File: config.mk
export PLATFORM = asap7
export DESIGN_NAME = cnt_seq_monitor
export DESIGN_NICKNAME = d
export VERILOG_FILES = /design/src/rtl/cnt_seq_monitor.sv
export SDC_FILE = /design/constraint.sdc
export NUM_CORES = 1
export LEC_CHECK = 0
export BUFFER_PORTS_ARGS = -buffer_cell BUFx3_ASAP7_75t_R
export CAP_MARGIN = 20
export CORE_ASPECT_RATIO = 1.25
export CORE_MARGIN = 1
export CORE_UTILIZATION = 55
export CORNER = BC
export DETAILED_ROUTE_END_ITERATION = 7
export PLACE_DENSITY = 0.87
export SLEW_MARGIN = 20
export SYNTH_ARGS = -nofsm -noshare
export SYNTH_HDL_FRONTEND = slang
export SYNTH_SLANG_ARGS = --single-unit
File: constraint.sdc
# times in ps, capacitances in fF
create_clock -name clk -period 470 [get_ports clk]
set_input_delay 70.5 -clock clk [delete_from_list [all_inputs] [get_ports clk]]
set_output_delay 70.5 -clock clk [all_outputs]
set_load 2 [all_outputs]
File: src/rtl/cnt_seq_monitor.sv
// cnt_seq_monitor: integrity and wrap-event monitor for a 4-bit up/down loadable counter.
//
// Samples the counter's controls and output every clock, predicts the next count,
// latches the first deviation and counts verified wrap-arounds (15->0 up, 0->15 down).
//
// Optional build macro: CNT_MON_DIR_STATS_EN adds per-direction wrap counters.
//
// Ports:
//   clk, rst       rising-edge clock, asynchronous active-high reset
//   mon_en         monitor enable (0 forces SYNC)
//   clr            synchronous clear of sticky flags and counters
//   cnt_rst        copy of counter synchronous reset
//   load_en, data  copy of counter load enable and load value
//   up_down        copy of counter direction (1 = up)
//   q_in           counter output
//   wrap_pulse     one-cycle pulse per verified wrap
//   wrap_count     saturating count of verified wraps
//   limit_pulse    one-cycle pulse when wrap_count becomes WRAP_LIMIT
//   mismatch       sticky fault flag
//   fault_q        q_in captured at the first mismatch
//   fault_exp      expected value at the first mismatch
//   wrap_up_count  (macro only) saturating count of verified 15->0 wraps
//   wrap_dn_count  (macro only) saturating count of verified 0->15 wraps
module cnt_seq_monitor #(
    parameter int unsigned WRAP_W     = 8,
    parameter int unsigned WRAP_LIMIT = 16
) (
    input  logic              clk,
    input  logic              rst,
    input  logic              mon_en,
    input  logic              clr,
    input  logic              cnt_rst,
    input  logic              load_en,
    input  logic              up_down,
    input  logic [3:0]        data,
    input  logic [3:0]        q_in,
    output logic              wrap_pulse,
    output logic [WRAP_W-1:0] wrap_count,
    output logic              limit_pulse,
    output logic              mismatch,
    output logic [3:0]        fault_q,
    output logic [3:0]        fault_exp
`ifdef CNT_MON_DIR_STATS_EN
    ,
    output logic [WRAP_W-1:0] wrap_up_count,
    output logic [WRAP_W-1:0] wrap_dn_count
`else
    // per-direction wrap counters are not built
`endif
);

    localparam logic [WRAP_W-1:0] CNT_ONE   = WRAP_W'(1);
    localparam logic [WRAP_W-1:0] CNT_MAX   = '1;
    // wrap_count value one step before the limit is reached
    localparam logic [WRAP_W-1:0] LIMIT_PRE = WRAP_W'(WRAP_LIMIT - 1);

    typedef enum logic [1:0] {
        SYNC  = 2'd0,
        TRACK = 2'd1,
        FAULT = 2'd2
    } state_t;

    state_t     state;
    logic [3:0] exp_q;
    logic       wrap_pend;

    logic [3:0] pred_q;
    logic       pred_wrap;

    // Counter model: cnt_rst over load over count.
    always_comb begin
        pred_q    = q_in;
        pred_wrap = 1'b0;
        if (cnt_rst) begin
            pred_q = 4'h0;
        end else if (load_en) begin
            pred_q = data;
        end else if (up_down) begin
            pred_q    = q_in + 4'h1;
            pred_wrap = (q_in == 4'hF);
        end else begin
            pred_q    = q_in - 4'h1;
            pred_wrap = (q_in == 4'h0);
        end
    end

`ifdef CNT_MON_DIR_STATS_EN
    // direction of the pending wrap (1 = up)
    logic wrap_dir;
`endif

    // Monitor FSM with registered outputs.
    always_ff @(posedge clk or posedge rst) begin
        if (rst) begin
            state       <= SYNC;
            exp_q       <= 4'h0;
            wrap_pend   <= 1'b0;
            wrap_pulse  <= 1'b0;
            wrap_count  <= '0;
            limit_pulse <= 1'b0;
            mismatch    <= 1'b0;
            fault_q     <= 4'h0;
            fault_exp   <= 4'h0;
`ifdef CNT_MON_DIR_STATS_EN
            wrap_dir      <= 1'b0;
            wrap_up_count <= '0;
            wrap_dn_count <= '0;
`endif
        end else begin
            wrap_pulse  <= 1'b0;
            limit_pulse <= 1'b0;
            if (clr) begin
                // clr wins over any same-edge mismatch or wrap
                state      <= SYNC;
                exp_q      <= 4'h0;
                wrap_pend  <= 1'b0;
                wrap_count <= '0;
                mismatch   <= 1'b0;
                fault_q    <= 4'h0;
                fault_exp  <= 4'h0;
`ifdef CNT_MON_DIR_STATS_EN
                wrap_dir      <= 1'b0;
                wrap_up_count <= '0;
                wrap_dn_count <= '0;
`endif
            end else begin
                case (state)
                    SYNC: begin
                        if (mon_en) begin
                            exp_q     <= pred_q;
                            wrap_pend <= pred_wrap;
`ifdef CNT_MON_DIR_STATS_EN
                            wrap_dir  <= up_down;
`endif
                            state     <= TRACK;
                        end
                    end
                    TRACK: begin
                        if (!mon_en) begin
                            // expectation discarded, counters held
                            exp_q     <= 4'h0;
                            wrap_pend <= 1'b0;
                            state     <= SYNC;
                        end else if (q_in != exp_q) begin
                            mismatch  <= 1'b1;
                            fault_q   <= q_in;
                            fault_exp <= exp_q;
                            wrap_pend <= 1'b0;
                            state     <= FAULT;
                        end else begin
                            exp_q     <= pred_q;
                            wrap_pend <= pred_wrap;
`ifdef CNT_MON_DIR_STATS_EN
                            wrap_dir  <= up_down;
`endif
                            if (wrap_pend) begin
                                wrap_pulse <= 1'b1;
                                if (wrap_count != CNT_MAX) begin
                                    wrap_count <= wrap_count + CNT_ONE;
                                    if (wrap_count == LIMIT_PRE) begin
                                        limit_pulse <= 1'b1;
                                    end
                                end
`ifdef CNT_MON_DIR_STATS_EN
                                if (wrap_dir) begin
                                    if (wrap_up_count != CNT_MAX) begin
                                        wrap_up_count <= wrap_up_count + CNT_ONE;
                                    end
                                end else begin
                                    if (wrap_dn_count != CNT_MAX) begin
                                        wrap_dn_count <= wrap_dn_count + CNT_ONE;
                                    end
                                end
`endif
                            end
                        end
                    end
                    FAULT: begin
                        // frozen until clr or rst
                    end
                    default: begin
                        state <= SYNC;
                    end
                endcase
            end
        end
    end

endmodule

==> flow_summary.html, run 1 <==
<table>
<tr><th>Metric</th><th>Value</th></tr>
<tr><th colspan="2">Status</th></tr>
<tr><td>Outcome</td><td>complete, no violations</td></tr>
<tr><th colspan="2">Yosys</th></tr>
<tr><td>Async set-or-reset flop fraction in the synthesized netlist</td><td>100%</td></tr>
<tr><td>Count of state elements after synthesis</td><td>26</td></tr>
<tr><td>Cell area after synthesis</td><td>23.3 µm²</td></tr>
<tr><td>Cell type with the largest total area after synthesis</td><td>DFFASRHQNx1_ASAP7_75t_R</td></tr>
<tr><td>Synthesized netlist cell count</td><td>164</td></tr>
<tr><td>Top flip-flop cell by instance count after synthesis</td><td>DFFASRHQNx1_ASAP7_75t_R</td></tr>
<tr><td>Share of synthesized area occupied by flip-flops and latches</td><td>42.3%</td></tr>
<tr><td>Mean instance size in the synthesized netlist</td><td>0.142 µm²</td></tr>
<tr><td>Cell variety after synth</td><td>36</td></tr>
<tr><td>Main area contributors after synthesis</td><td>DFFASRHQNx1_ASAP7_75t_R 42%, INVx1_ASAP7_75t_R 5.8%, XNOR2x2_ASAP7_75t_R 5.5%, AOI21x1_ASAP7_75t_R 4.0%, AO32x1_ASAP7_75t_R 3.5%</td></tr>
<tr><td>Post-synth top area share</td><td>42.3%</td></tr>
<tr><td>Ys Warns</td><td>1</td></tr>
<tr><th colspan="2">Floorplan</th></tr>
<tr><td>Number of rows in the core area</td><td>26</td></tr>
<tr><td>IO Count</td><td>34</td></tr>
<tr><td>Initial Utilization</td><td>57.5%</td></tr>
<tr><td>Die Footprint</td><td>72.6 µm²</td></tr>
<tr><td>Die width</td><td>7.82 µm</td></tr>
<tr><td>Core footprint</td><td>40.6 µm²</td></tr>
<tr><td>Floorplan die height</td><td>9.28 µm</td></tr>
<tr><th colspan="2">STA</th></tr>
<tr><td>Max_slew headroom</td><td>51.3%</td></tr>
<tr><td>Final number of max-transition violations</td><td>0</td></tr>
<tr><td>Achievable Freq</td><td>4560 MHz</td></tr>
<tr><td>Final hold violations</td><td>0</td></tr>
<tr><td>Sum of negative setup slack</td><td>0 ps</td></tr>
<tr><td>Clock Skew</td><td>3.60 ps</td></tr>
<tr><td>Time the worst path needs with I/O delays and setup</td><td>219 ps</td></tr>
<tr><td># setup viols final</td><td>0</td></tr>
<tr><td>Post-route fraction of the period consumed by the critical path</td><td>46.6%</td></tr>
<tr><td>Unrepaired setup endpoints after global routing</td><td>false</td></tr>
<tr><td>Worst Tran Pin Value</td><td>156 ps</td></tr>
<tr><th colspan="2">Drt</th></tr>
<tr><td>DRC errors left</td><td>0</td></tr>
<tr><td>Average vias per placed instance</td><td>5.96</td></tr>
<tr><td>Detailed Route Iter0 Violations</td><td>45</td></tr>
<tr><td>Number of routed nets with antenna violations</td><td>0</td></tr>
<tr><td>Total Wirelength</td><td>371 µm</td></tr>
<tr><td>Total via count after detailed routing</td><td>1597</td></tr>
<tr><td>DRT Pass-1 Iters</td><td>2</td></tr>
<tr><td>Routed wire per std cell</td><td>1.38 µm</td></tr>
<tr><th colspan="2">GRT</th></tr>
<tr><td>Largest net degree at the start of global routing</td><td>27</td></tr>
<tr><td>Remaining global-route overflow</td><td>0</td></tr>
<tr><td>Wire length of the first global-routing pass</td><td>615 µm</td></tr>
<tr><td>GRT Resource Usage Total</td><td>6.51%</td></tr>
<tr><td>Number of global-route vias before repair</td><td>1442</td></tr>
<tr><th colspan="2">Worst setup path</th></tr>
<tr><td>Critical Path RT</td><td>506 ps</td></tr>
<tr><td>Start-to-end type of the worst setup path</td><td>register to register</td></tr>
<tr><td>Maximum fanout count along the critical path</td><td>11</td></tr>
<tr><td>Nature of the critical path endpoint</td><td>register</td></tr>
<tr><td>Data arrival at the endpoint of the critical path</td><td>255 ps</td></tr>
<tr><td>Setup crit start kind</td><td>register</td></tr>
<tr><th colspan="2">Clock tree</th></tr>
<tr><td>Clock latency reported for the late side of the worst-skew pair</td><td>36 ps</td></tr>
<tr><td>Clock sink total</td><td>26</td></tr>
<tr><td>Maximum number of buffers from clock root to sink</td><td>2</td></tr>
<tr><td>Number of setup buffers added after CTS</td><td>0</td></tr>
<tr><td>Register clock-pin slew on the reported worst setup and hold paths</td><td>30 ps</td></tr>
<tr><td>Clock tree from TritonCTS</td><td>done</td></tr>
<tr><td>Root buffer cell</td><td>BUFx2_ASAP7_75t_R</td></tr>
<tr><td>CTS Hold Buffers Added</td><td>0</td></tr>
<tr><td>Number of buffers inserted during clock tree synthesis</td><td>3</td></tr>
<tr><td>Post-cts resize count</td><td>0</td></tr>
<tr><td>Number of levels the H-tree was split into</td><td>1</td></tr>
<tr><th colspan="2">Power</th></tr>
<tr><td>IR Drop Worst-Case VDD</td><td>2590 µV</td></tr>
<tr><td>Leakage power</td><td>13.8 nW</td></tr>
<tr><td>Pwr per Cell Area</td><td>4510 nW/µm²</td></tr>
<tr><td>Total chip power</td><td>0.127 mW</td></tr>
<tr><th colspan="2">Layout</th></tr>
<tr><td>Area growth from synthesis to layout</td><td>20.3%</td></tr>
<tr><td>Most common cell after layout, fill and taps aside</td><td>BUFx3_ASAP7_75t_R</td></tr>
<tr><td>Number of nets in the layout</td><td>234</td></tr>
<tr><td>Fraction of final layout cells with drive strength greater than 1</td><td>29.2%</td></tr>
<tr><td># diodes</td><td>0</td></tr>
<tr><td>Commonest cells after routing, fill and taps aside</td><td>33 x BUFx3_ASAP7_75t_R, 31 x INVx1_ASAP7_75t_R, 26 x DFFASRHQNx1_ASAP7_75t_R, 26 x TIEHIx1_ASAP7_75t_R</td></tr>
<tr><td>Layout fillers</td><td>205</td></tr>
<tr><td>Final Instance Count excl. Fillers</td><td>268</td></tr>
<tr><th colspan="2">Place</th></tr>
<tr><td>Final weighted congestion in routability-driven placement</td><td>0.492</td></tr>
<tr><td>I/O Buffers</td><td>33</td></tr>
<tr><td>Number of placed instances, taps included</td><td>265</td></tr>
<tr><td>Final HPWL DP</td><td>301 µm</td></tr>
<tr><th colspan="2">Worst hold path</th></tr>
<tr><td>Hold WC Path Type</td><td>register to register</td></tr>
<tr><th colspan="2">Flow run</th></tr>
<tr><td>Maximum Capacitance Violations</td><td>0</td></tr>
</table>
## critical path, stage by stage (launching register included)
cell and delay, ps:
DFFASRHQNx1_ASAP7_75t_R 60, XNOR2x2_ASAP7_75t_R 31, OR4x1_ASAP7_75t_R 50, AO22x1_ASAP7_75t_R 46, AO32x1_ASAP7_75t_R 30
## synthesized netlist by cell type (5+ instances only)
cell,n
OR3x1_ASAP7_75t_R,6
AND4x2_ASAP7_75t_R,5
AOI21x1_ASAP7_75t_R,8
AO21x1_ASAP7_75t_R,6
AO32x1_ASAP7_75t_R,7
OAI21x1_ASAP7_75t_R,5
XNOR2x2_ASAP7_75t_R,8
NOR2x1_ASAP7_75t_R,6
INVx1_ASAP7_75t_R,31
AND3x1_ASAP7_75t_R,7
DFFASRHQNx1_ASAP7_75t_R,26
## final cells by class
| type | instances | area [µm²] | share of cell area [%] |
|---|---|---|---|
| well taps | 52 | 1.52 | 5.41 |
| inverters | 31 | 1.36 | 4.84 |
| clock buffers | 3 | 0.219 | 0.780 |
| tie cells | 26 | 1.14 | 4.06 |
| flip-flops and latches | 26 | 9.86 | 35.2 |
| repair buffers | 33 | 2.89 | 10.3 |
| multi-input cells | 97 | 11.1 | 39.5 |
## kinds of logic after synthesis
kind of cell,count (synthesis),share of synthesized area [%]
simple gates,46,19.3
buf+inv,40,10.1
compound gates,37,18.0
flops,26,42.3
xor+xnor,13,9.26
fa+ha+maj,1,0.876
other cells,1,0.188
## report_power, final
group	internal, mW	total, mW	switching, mW
combinational	0.0182	0.0381	0.0199
clock	0.00880	0.0313	0.0225
sequential	0.0531	0.0571	0.00404
## stage by stage
step | util [%] | setup slack (ps) | instance area [µm²] | hold WS, ps
after floorplan | - | 252 | 24.4 | 36.9
after global placement | 68.6 | 221 | 27.8 | 38.0
after detailed placement | 68.6 | 218 | 27.8 | 38.3
after CTS | 69.1 | 251 | 28.0 | 38.8
after global routing | 69.1 | 245 | 28.0 | 40.0
final | 69.1 | 251 | 28.0 | 38.5
## registers in the layout (all words and copies together), names as in the netlist
name and count:
limit_pulse 1, wrap_count 8, wrap_pulse 1, state 2, mismatch 1, fault_q 4
wrap_pend 1, exp_q 4, fault_exp 4
## metal layers
| layer | vias to the layer above | routed length [µm] | track usage [%] |
|---|---|---|---|
| M1 | 623 | - | - |
| M2 | 860 | 131 | 14.9 |
| M3 | 94 | 189 | 12.6 |
| M4 | 20 | 37 | 2.53 |
| M5 | 0 | 12 | 2.13 |
| M6 | 0 | 0 | 0 |
| M7 | - | 0 | 0 |
## path summary, 6_finish.rpt
| path | endpoint | depth (start not counted) | from | slack [ps] |
|---|---|---|---|---|
| worst max-delay path | exp_q[3] | 4 | exp_q[1] | 251 |
| worst min-delay path | fault_exp[1] | 1 | fault_exp[1] | 38 |
| worst max register to register | exp_q[3] | 4 | exp_q[1] | 251 |
| worst min register to register | fault_exp[1] | 1 | fault_exp[1] | 38 |
| max in group asynchronous | wrap_pend | 2 | rst | 376 |
| min in group asynchronous | limit_pulse | 2 | rst | 68 |
(Power assumes the default switching activity.)
==> run 2: changes to the inputs <==
Clock period 470 ps to 210 ps, I/O delays scaled along.
==> run 2 against run 1 <==
  * Clock power rose to 3.1 times the previous value
  * Count of clock-buffer cells in the layout increased by 1
  * Sequential power is 120% higher
  * Non-clock buffer count increased by 14
  * Highest routed layer unchanged
  * Critical path depth increased by 1
  * First-iteration DRC count fell by 36%
  * Global-route usage grew 0.58 points
==> flow_summary.html, run 2 (synthesis gave the netlist of run 1 again) <==
<table>
<tr><th>Metric</th><th>Value</th></tr>
<tr><th colspan="2">GRT</th></tr>
<tr><td>Wire length of the first global-routing pass</td><td>663 µm</td></tr>
<tr><td>Number of global-route vias before repair</td><td>1591</td></tr>
<tr><td>Remaining global-route overflow</td><td>0</td></tr>
<tr><td>GRT Resource Usage Total</td><td>7.09%</td></tr>
<tr><td>Largest net degree at the start of global routing</td><td>27</td></tr>
<tr><th colspan="2">Power</th></tr>
<tr><td>Sw Pwr</td><td>0.110 mW</td></tr>
<tr><td>IR Drop Worst-Case VDD</td><td>7400 µV</td></tr>
<tr><td>Switching share of total power</td><td>34.8%</td></tr>
<tr><td>Pwr per Cell Area</td><td>10800 nW/µm²</td></tr>
<tr><td>Combinational fraction of design power</td><td>30.0%</td></tr>
<tr><td>Clock network fraction of total power</td><td>30.2%</td></tr>
<tr><td>Internal power component</td><td>0.207 mW</td></tr>
<tr><td>Leakage power</td><td>15.6 nW</td></tr>
<tr><td>Fraction of power consumed by sequential logic</td><td>39.9%</td></tr>
<tr><th colspan="2">STA</th></tr>
<tr><td>Max_slew headroom</td><td>52.1%</td></tr>
<tr><td># setup viols final</td><td>0</td></tr>
<tr><td>Unrepaired setup endpoints after global routing</td><td>false</td></tr>
<tr><td>Smallest hold slack</td><td>4.67 ps</td></tr>
<tr><td>Sum of negative setup slack</td><td>0 ps</td></tr>
<tr><td>Final number of max-transition violations</td><td>0</td></tr>
<tr><td>Worst Tran Pin Value</td><td>153 ps</td></tr>
<tr><td>Time the worst path needs with I/O delays and setup</td><td>204 ps</td></tr>
<tr><td>Worst Setup Slack, final</td><td>5.98 ps</td></tr>
<tr><td>Clock Skew</td><td>3.38 ps</td></tr>
<tr><td>Post-route fraction of the period consumed by the critical path</td><td>97.2%</td></tr>
<tr><td>Final hold violations</td><td>0</td></tr>
<tr><td>Achievable Freq</td><td>4900 MHz</td></tr>
<tr><th colspan="2">Worst setup path</th></tr>
<tr><td>Nature of the critical path endpoint</td><td>register</td></tr>
<tr><td>Start-to-end type of the worst setup path</td><td>register to register</td></tr>
<tr><td>Worst R2R End</td><td>exp_q[2]</td></tr>
<tr><td>Number of cells on the worst reg-to-reg path</td><td>5</td></tr>
<tr><td>Setup crit start kind</td><td>register</td></tr>
<tr><td>Maximum fanout count along the critical path</td><td>7</td></tr>
<tr><td>Register-to-register setup slack</td><td>6 ps</td></tr>
<tr><td>Critical Path RT</td><td>237 ps</td></tr>
<tr><td>Origin of the critical flop-to-flop path</td><td>exp_q[2]</td></tr>
<tr><td>Data arrival at the endpoint of the critical path</td><td>231 ps</td></tr>
<tr><th colspan="2">Drt</th></tr>
<tr><td>Routed wire per std cell</td><td>1.38 µm</td></tr>
<tr><td>Average vias per placed instance</td><td>5.84</td></tr>
<tr><td>Total Wirelength</td><td>391 µm</td></tr>
<tr><td>DRC errors left</td><td>0</td></tr>
<tr><td>Routed wire length on M4</td><td>43 µm</td></tr>
<tr><td>Number of routed nets with antenna violations</td><td>0</td></tr>
<tr><td>DRT Pass-1 Iters</td><td>2</td></tr>
<tr><td>Routed length on M2</td><td>126 µm</td></tr>
<tr><td>Top Layer Used</td><td>M5</td></tr>
<tr><td>Total via count after detailed routing</td><td>1654</td></tr>
<tr><td>M3 wirelength from detailed routing</td><td>201 µm</td></tr>
<tr><td>Detailed Route Iter0 Violations</td><td>29</td></tr>
<tr><th colspan="2">Flow run</th></tr>
<tr><td>Maximum Capacitance Violations</td><td>0</td></tr>
<tr><th colspan="2">Clock tree</th></tr>
<tr><td>Register clock-pin slew on the reported worst setup and hold paths</td><td>31 ps</td></tr>
<tr><td>Clock sink total</td><td>26</td></tr>
<tr><td>Clock tree from TritonCTS</td><td>done</td></tr>
<tr><td>Maximum number of buffers from clock root to sink</td><td>2</td></tr>
<tr><td>Number of buffers inserted during clock tree synthesis</td><td>3</td></tr>
<tr><td>Root buffer cell</td><td>BUFx2_ASAP7_75t_R</td></tr>
<tr><td>Number of levels the H-tree was split into</td><td>1</td></tr>
<tr><td>Clock latency reported for the late side of the worst-skew pair</td><td>37 ps</td></tr>
<tr><td>CTS Hold Buffers Added</td><td>0</td></tr>
<tr><th colspan="2">Worst hold path</th></tr>
<tr><td>Hold_sp</td><td>clr</td></tr>
<tr><td>Hold WC Path Type</td><td>input pin to register</td></tr>
<tr><td>Number of cells traversed by the worst hold path</td><td>2</td></tr>
<tr><td>Hold Crit Endpoint</td><td>wrap_count[7]</td></tr>
<tr><th colspan="2">Place</th></tr>
<tr><td>Worst setup timing slack at the placement stage</td><td>3.99 ps</td></tr>
<tr><td>Final weighted congestion in routability-driven placement</td><td>0.496</td></tr>
<tr><td>I/O Buffers</td><td>33</td></tr>
<tr><td>Number of placed instances, taps included</td><td>278</td></tr>
<tr><td>Final HPWL DP</td><td>324 µm</td></tr>
<tr><td>Instance area after placement</td><td>29.0 µm²</td></tr>
<tr><th colspan="2">Layout</th></tr>
<tr><td>Max FFs per register</td><td>8</td></tr>
<tr><td>Commonest cells after routing, fill and taps aside</td><td>47 x BUFx3_ASAP7_75t_R, 31 x INVx1_ASAP7_75t_R, 26 x DFFASRHQNx1_ASAP7_75t_R, 26 x TIEHIx1_ASAP7_75t_R</td></tr>
<tr><td>Final Instance Count excl. Fillers</td><td>283</td></tr>
<tr><td>Most common cell after layout, fill and taps aside</td><td>BUFx3_ASAP7_75t_R</td></tr>
<tr><td>Number of nets in the layout</td><td>248</td></tr>
<tr><td>Area growth from synthesis to layout</td><td>26.3%</td></tr>
<tr><td>Area of all placed cells without fillers</td><td>29.5 µm²</td></tr>
<tr><td>Fraction of final layout cells with drive strength greater than 1</td><td>34.2%</td></tr>
<tr><td># diodes</td><td>0</td></tr>
<tr><td>Top reg by flops</td><td>wrap_count</td></tr>
<tr><th colspan="2">Status</th></tr>
<tr><td>Outcome</td><td>complete, no violations</td></tr>
<tr><th colspan="2">Floorplan</th></tr>
<tr><td>Core footprint</td><td>40.6 µm²</td></tr>
<tr><td>Floorplan die height</td><td>9.28 µm</td></tr>
<tr><td>Initial Utilization</td><td>57.5%</td></tr>
<tr><td>Die width</td><td>7.82 µm</td></tr>
<tr><td>IO Count</td><td>34</td></tr>
<tr><td>Die Footprint</td><td>72.6 µm²</td></tr>
<tr><td>Number of rows in the core area</td><td>26</td></tr>
</table>
==> run 2: cell types whose count changed in the layout (fill, tap and decap cells not counted), sizes merged <==
cell	before	now
BUF	36	51
==> run 2: power by group through the flow <==
| stage | Sequential, mW | Clock [mW] | Combinational, mW |
|---|---|---|---|
| after global routing | 0.127 | 0.0999 | 0.0991 |
| after global placement | 0.130 | 0 | 0.0920 |
| after CTS | 0.127 | 0.0956 | 0.0929 |
| final | 0.126 | 0.0957 | 0.0950 |
| after floorplan | 0.131 | 0 | 0.0711 |
| after detailed placement | 0.130 | 0 | 0.0925 |
==> run 2: per-stage QoR <==
stage	utilization (%)	power (mW)
2_1_floorplan	-	0.202
3_3_place_gp	71.4	0.222
3_5_place_dp	71.4	0.223
4_1_cts	72.4	0.315
5_1_grt	72.6	0.326
6_report	72.6	0.317
==> run 2: how the worst max path moves through the flow <==
stage	start	to	cells after the start
final	exp_q[2]	exp_q[2]	5
after global routing	exp_q[2]	exp_q[2]	5
after CTS	exp_q[1]	exp_q[3]	4
after detailed placement	exp_q[1]	exp_q[3]	4
after global placement	exp_q[1]	exp_q[3]	4
after floorplan	wrap_count[4]	wrap_count[5]	6
==> run 2: per-layer routing <==
metal / GRT usage (%) / vias up
M7: 0 / -
M6: 0 / 0
M5: 2.83 / 0
M4: 2.30 / 23
M3: 14.4 / 104
M2: 15.2 / 874
M1: - / 653
==> run 2: final cells by class <==
cell class	instances	area [µm²]
clock buffers	4	0.394
fillers	231	11.1
inverters	31	1.36
multi-input cells	97	11.1
flip-flops and latches	26	9.86
well taps	52	1.52
tie cells	26	1.14
repair buffers	47	4.11
==> run 2: what timing repair did <==
action,CTS,global route
setup buffers,0,1
gates resized for setup,0,1
setup endpoints to repair,0,3
==> run 2: critical path, stage by stage (launching register included) <==
cell and delay (ps):
DFFASRHQNx1_ASAP7_75t_R 58, XNOR2x2_ASAP7_75t_R 30, OR4x1_ASAP7_75t_R 46, NAND2x2_ASAP7_75t_R 22, AND4x1_ASAP7_75t_R 24, AO21x2_ASAP7_75t_R 13
==> run 3: changes to the inputs <==
Clock period 210 ps to 250 ps, I/O delays scaled along.
==> run 3 against run 2 <==
  * Sequential share of layout area rose by 1.4 points
  * Critical path depth fell by 1
  * Non-clock buffer count shrank 13
  * Utilization fell by 2.8 points
  * Maximum frequency decreased by 6.7%
  * Clock skew shrank 0.26 ps
==> flow_summary.html, run 3 (synthesis gave the netlist of run 1 again) <==
<table>
<tr><th>Metric</th><th>Value</th></tr>
<tr><th colspan="2">Floorplan</th></tr>
<tr><td>Core footprint</td><td>40.6 µm²</td></tr>
<tr><td>Initial Utilization</td><td>57.5%</td></tr>
<tr><td>Number of rows in the core area</td><td>26</td></tr>
<tr><td>Floorplan die height</td><td>9.28 µm</td></tr>
<tr><td>Die width</td><td>7.82 µm</td></tr>
<tr><td>IO Count</td><td>34</td></tr>
<tr><td>Die Footprint</td><td>72.6 µm²</td></tr>
<tr><th colspan="2">STA</th></tr>
<tr><td>Worst Tran Pin Value</td><td>156 ps</td></tr>
<tr><td>Time the worst path needs with I/O delays and setup</td><td>219 ps</td></tr>
<tr><td>Final hold violations</td><td>0</td></tr>
<tr><td>Achievable Freq</td><td>4570 MHz</td></tr>
<tr><td>Max_slew headroom</td><td>51.3%</td></tr>
<tr><td># setup viols final</td><td>0</td></tr>
<tr><td>Clock Skew</td><td>3.12 ps</td></tr>
<tr><td>Post-route fraction of the period consumed by the critical path</td><td>87.5%</td></tr>
<tr><td>Sum of negative setup slack</td><td>0 ps</td></tr>
<tr><td>Final number of max-transition violations</td><td>0</td></tr>
<tr><td>Unrepaired setup endpoints after global routing</td><td>false</td></tr>
<tr><th colspan="2">Clock tree</th></tr>
<tr><td>Number of buffers inserted during clock tree synthesis</td><td>3</td></tr>
<tr><td>Post-cts resize count</td><td>0</td></tr>
<tr><td>Register clock-pin slew on the reported worst setup and hold paths</td><td>31 ps</td></tr>
<tr><td>Clock tree from TritonCTS</td><td>done</td></tr>
<tr><td>Clock latency reported for the late side of the worst-skew pair</td><td>37 ps</td></tr>
<tr><td>CTS Hold Buffers Added</td><td>0</td></tr>
<tr><td>Number of levels the H-tree was split into</td><td>1</td></tr>
<tr><td>Number of setup buffers added after CTS</td><td>0</td></tr>
<tr><td>Clock sink total</td><td>26</td></tr>
<tr><td>Maximum number of buffers from clock root to sink</td><td>2</td></tr>
<tr><td>Root buffer cell</td><td>BUFx2_ASAP7_75t_R</td></tr>
<tr><th colspan="2">Worst setup path</th></tr>
<tr><td>Origin of the critical flop-to-flop path</td><td>exp_q[1]</td></tr>
<tr><td>Largest stage delay on the critical path</td><td>60 ps</td></tr>
<tr><td>Critical path endpoint</td><td>exp_q[3]</td></tr>
<tr><td>Worst R2R End</td><td>exp_q[3]</td></tr>
<tr><td>Nature of the critical path endpoint</td><td>register</td></tr>
<tr><td>Critical path cell sequence</td><td>XNOR2x2 -&gt; OR4x1 -&gt; AO22x1 -&gt; AO32x1</td></tr>
<tr><td>Setup crit start kind</td><td>register</td></tr>
<tr><td>Start-to-end type of the worst setup path</td><td>register to register</td></tr>
<tr><td>Register-to-register setup slack</td><td>31 ps</td></tr>
<tr><td>Critical path origin</td><td>exp_q[1]</td></tr>
<tr><td>Max stage delay cell, worst path</td><td>DFFASRHQNx1_ASAP7_75t_R</td></tr>
<tr><td>Critical Path RT</td><td>286 ps</td></tr>
<tr><td>Data arrival at the endpoint of the critical path</td><td>255 ps</td></tr>
<tr><td>Number of cells on the worst reg-to-reg path</td><td>4</td></tr>
<tr><td>Maximum fanout count along the critical path</td><td>11</td></tr>
<tr><th colspan="2">Drt</th></tr>
<tr><td>Total Wirelength</td><td>388 µm</td></tr>
<tr><td>DRC errors left</td><td>0</td></tr>
<tr><td>Routed wire per std cell</td><td>1.44 µm</td></tr>
<tr><td>DRT Pass-1 Iters</td><td>3</td></tr>
<tr><td>Detailed Route Iter0 Violations</td><td>13</td></tr>
<tr><td>Average vias per placed instance</td><td>6.06</td></tr>
<tr><td>Number of routed nets with antenna violations</td><td>0</td></tr>
<tr><td>Total via count after detailed routing</td><td>1635</td></tr>
<tr><th colspan="2">Power</th></tr>
<tr><td>Clock network fraction of total power</td><td>30.8%</td></tr>
<tr><td>IR Drop Worst-Case VDD</td><td>7070 µV</td></tr>
<tr><td>Sw Pwr</td><td>0.0910 mW</td></tr>
<tr><td>Fraction of power consumed by sequential logic</td><td>41.3%</td></tr>
<tr><td>Internal power component</td><td>0.169 mW</td></tr>
<tr><td>Switching share of total power</td><td>35.0%</td></tr>
<tr><td>Pwr per Cell Area</td><td>9180 nW/µm²</td></tr>
<tr><td>Leakage power</td><td>14.0 nW</td></tr>
<tr><td>Combinational fraction of design power</td><td>28.0%</td></tr>
<tr><th colspan="2">Layout</th></tr>
<tr><td>Fraction of final layout cells with drive strength greater than 1</td><td>29.8%</td></tr>
<tr><td>Area growth from synthesis to layout</td><td>21.4%</td></tr>
<tr><td>Final Instance Count excl. Fillers</td><td>270</td></tr>
<tr><td>Number of nets in the layout</td><td>235</td></tr>
<tr><td>Commonest cells after routing, fill and taps aside</td><td>34 x BUFx3_ASAP7_75t_R, 31 x INVx1_ASAP7_75t_R, 26 x DFFASRHQNx1_ASAP7_75t_R, 26 x TIEHIx1_ASAP7_75t_R</td></tr>
<tr><td># diodes</td><td>0</td></tr>
<tr><td>Max FFs per register</td><td>8</td></tr>
<tr><td>Top reg by flops</td><td>wrap_count</td></tr>
<tr><td>Most common cell after layout, fill and taps aside</td><td>BUFx3_ASAP7_75t_R</td></tr>
<tr><td>Layout fillers</td><td>219</td></tr>
<tr><td>Area of all placed cells without fillers</td><td>28.3 µm²</td></tr>
<tr><th colspan="2">Worst hold path</th></tr>
<tr><td>Number of cells traversed by the worst hold path</td><td>2</td></tr>
<tr><td>Hold WC Path Type</td><td>input pin to register</td></tr>
<tr><th colspan="2">GRT</th></tr>
<tr><td>Wire length of the first global-routing pass</td><td>655 µm</td></tr>
<tr><td>GRT Resource Usage Total</td><td>6.85%</td></tr>
<tr><td>Largest net degree at the start of global routing</td><td>27</td></tr>
<tr><td>Number of global-route vias before repair</td><td>1492</td></tr>
<tr><td>Remaining global-route overflow</td><td>0</td></tr>
<tr><th colspan="2">Status</th></tr>
<tr><td>Outcome</td><td>complete, no violations</td></tr>
<tr><th colspan="2">Flow run</th></tr>
<tr><td>Maximum Capacitance Violations</td><td>0</td></tr>
<tr><th colspan="2">Place</th></tr>
<tr><td>Number of placed instances, taps included</td><td>266</td></tr>
<tr><td>Instance area after placement</td><td>27.9 µm²</td></tr>
<tr><td>I/O Buffers</td><td>33</td></tr>
<tr><td>Final weighted congestion in routability-driven placement</td><td>0.489</td></tr>
<tr><td>Final HPWL DP</td><td>312 µm</td></tr>
</table>
[run 3: through the flow]
step	total power, mW	util, %	setup WS, ps	hold slack (ps)
3_5_place_dp	0.183	68.8	33.5	38.4
3_3_place_gp	0.182	68.8	37.2	38.2
6_report	0.260	69.8	31.3	10.7
5_1_grt	0.268	69.8	25.7	8.84
2_1_floorplan	0.169	-	57.5	36.9
4_1_cts	0.261	69.8	32.3	9.74
[run 3: worst min-delay path by stage]
stage	from	endpoint	slack [ps]
4_1_cts	clr	wrap_count[7]	10
2_1_floorplan	fault_exp[0]	fault_exp[0]	37
5_1_grt	clr	wrap_count[7]	9
6_report	clr	wrap_count[7]	11
3_5_place_dp	fault_exp[0]	fault_exp[0]	38
3_3_place_gp	fault_exp[2]	fault_exp[2]	38
[run 3: power by group through the flow]
| stage | clock, mW | sequential (mW) | combinational (mW) |
|---|---|---|---|
| after global placement | 0 | 0.110 | 0.0719 |
| after detailed placement | 0 | 0.111 | 0.0725 |
| final | 0.0800 | 0.107 | 0.0727 |
| after floorplan | 0 | 0.110 | 0.0597 |
| after CTS | 0.0807 | 0.107 | 0.0726 |
| after global routing | 0.0847 | 0.108 | 0.0759 |
[run 3: area by class of cell]
cell class	instances	area [µm²]	share of cell area [%]
multi-input cells	97	11.1	39.1
flip-flops and latches	26	9.86	34.8
repair buffers	34	2.97	10.5
well taps	52	1.52	5.36
inverters	31	1.36	4.79
tie cells	26	1.14	4.02
clock buffers	4	0.394	1.39
[run 3: per-layer routing]
layer | vias to the layer above | share of wire (%) | track usage (%) | routed length [µm]
M5 | 0 | 3.6 | 2.08 | 14
M4 | 23 | 11 | 2.71 | 44
M1 | 627 | - | - | -
M7 | - | 0 | 0 | 0
M6 | 0 | 0 | 0 | 0
M2 | 872 | 35 | 15.7 | 137
M3 | 113 | 49 | 13.2 | 192
[run 3: worst max-delay path: cells and delay by family, from the launching register on]
kind | cells | cell delay [ps]
flops | 1 | 60
xor+xnor | 1 | 30
compound gates | 2 | 76
simple gates | 1 | 51
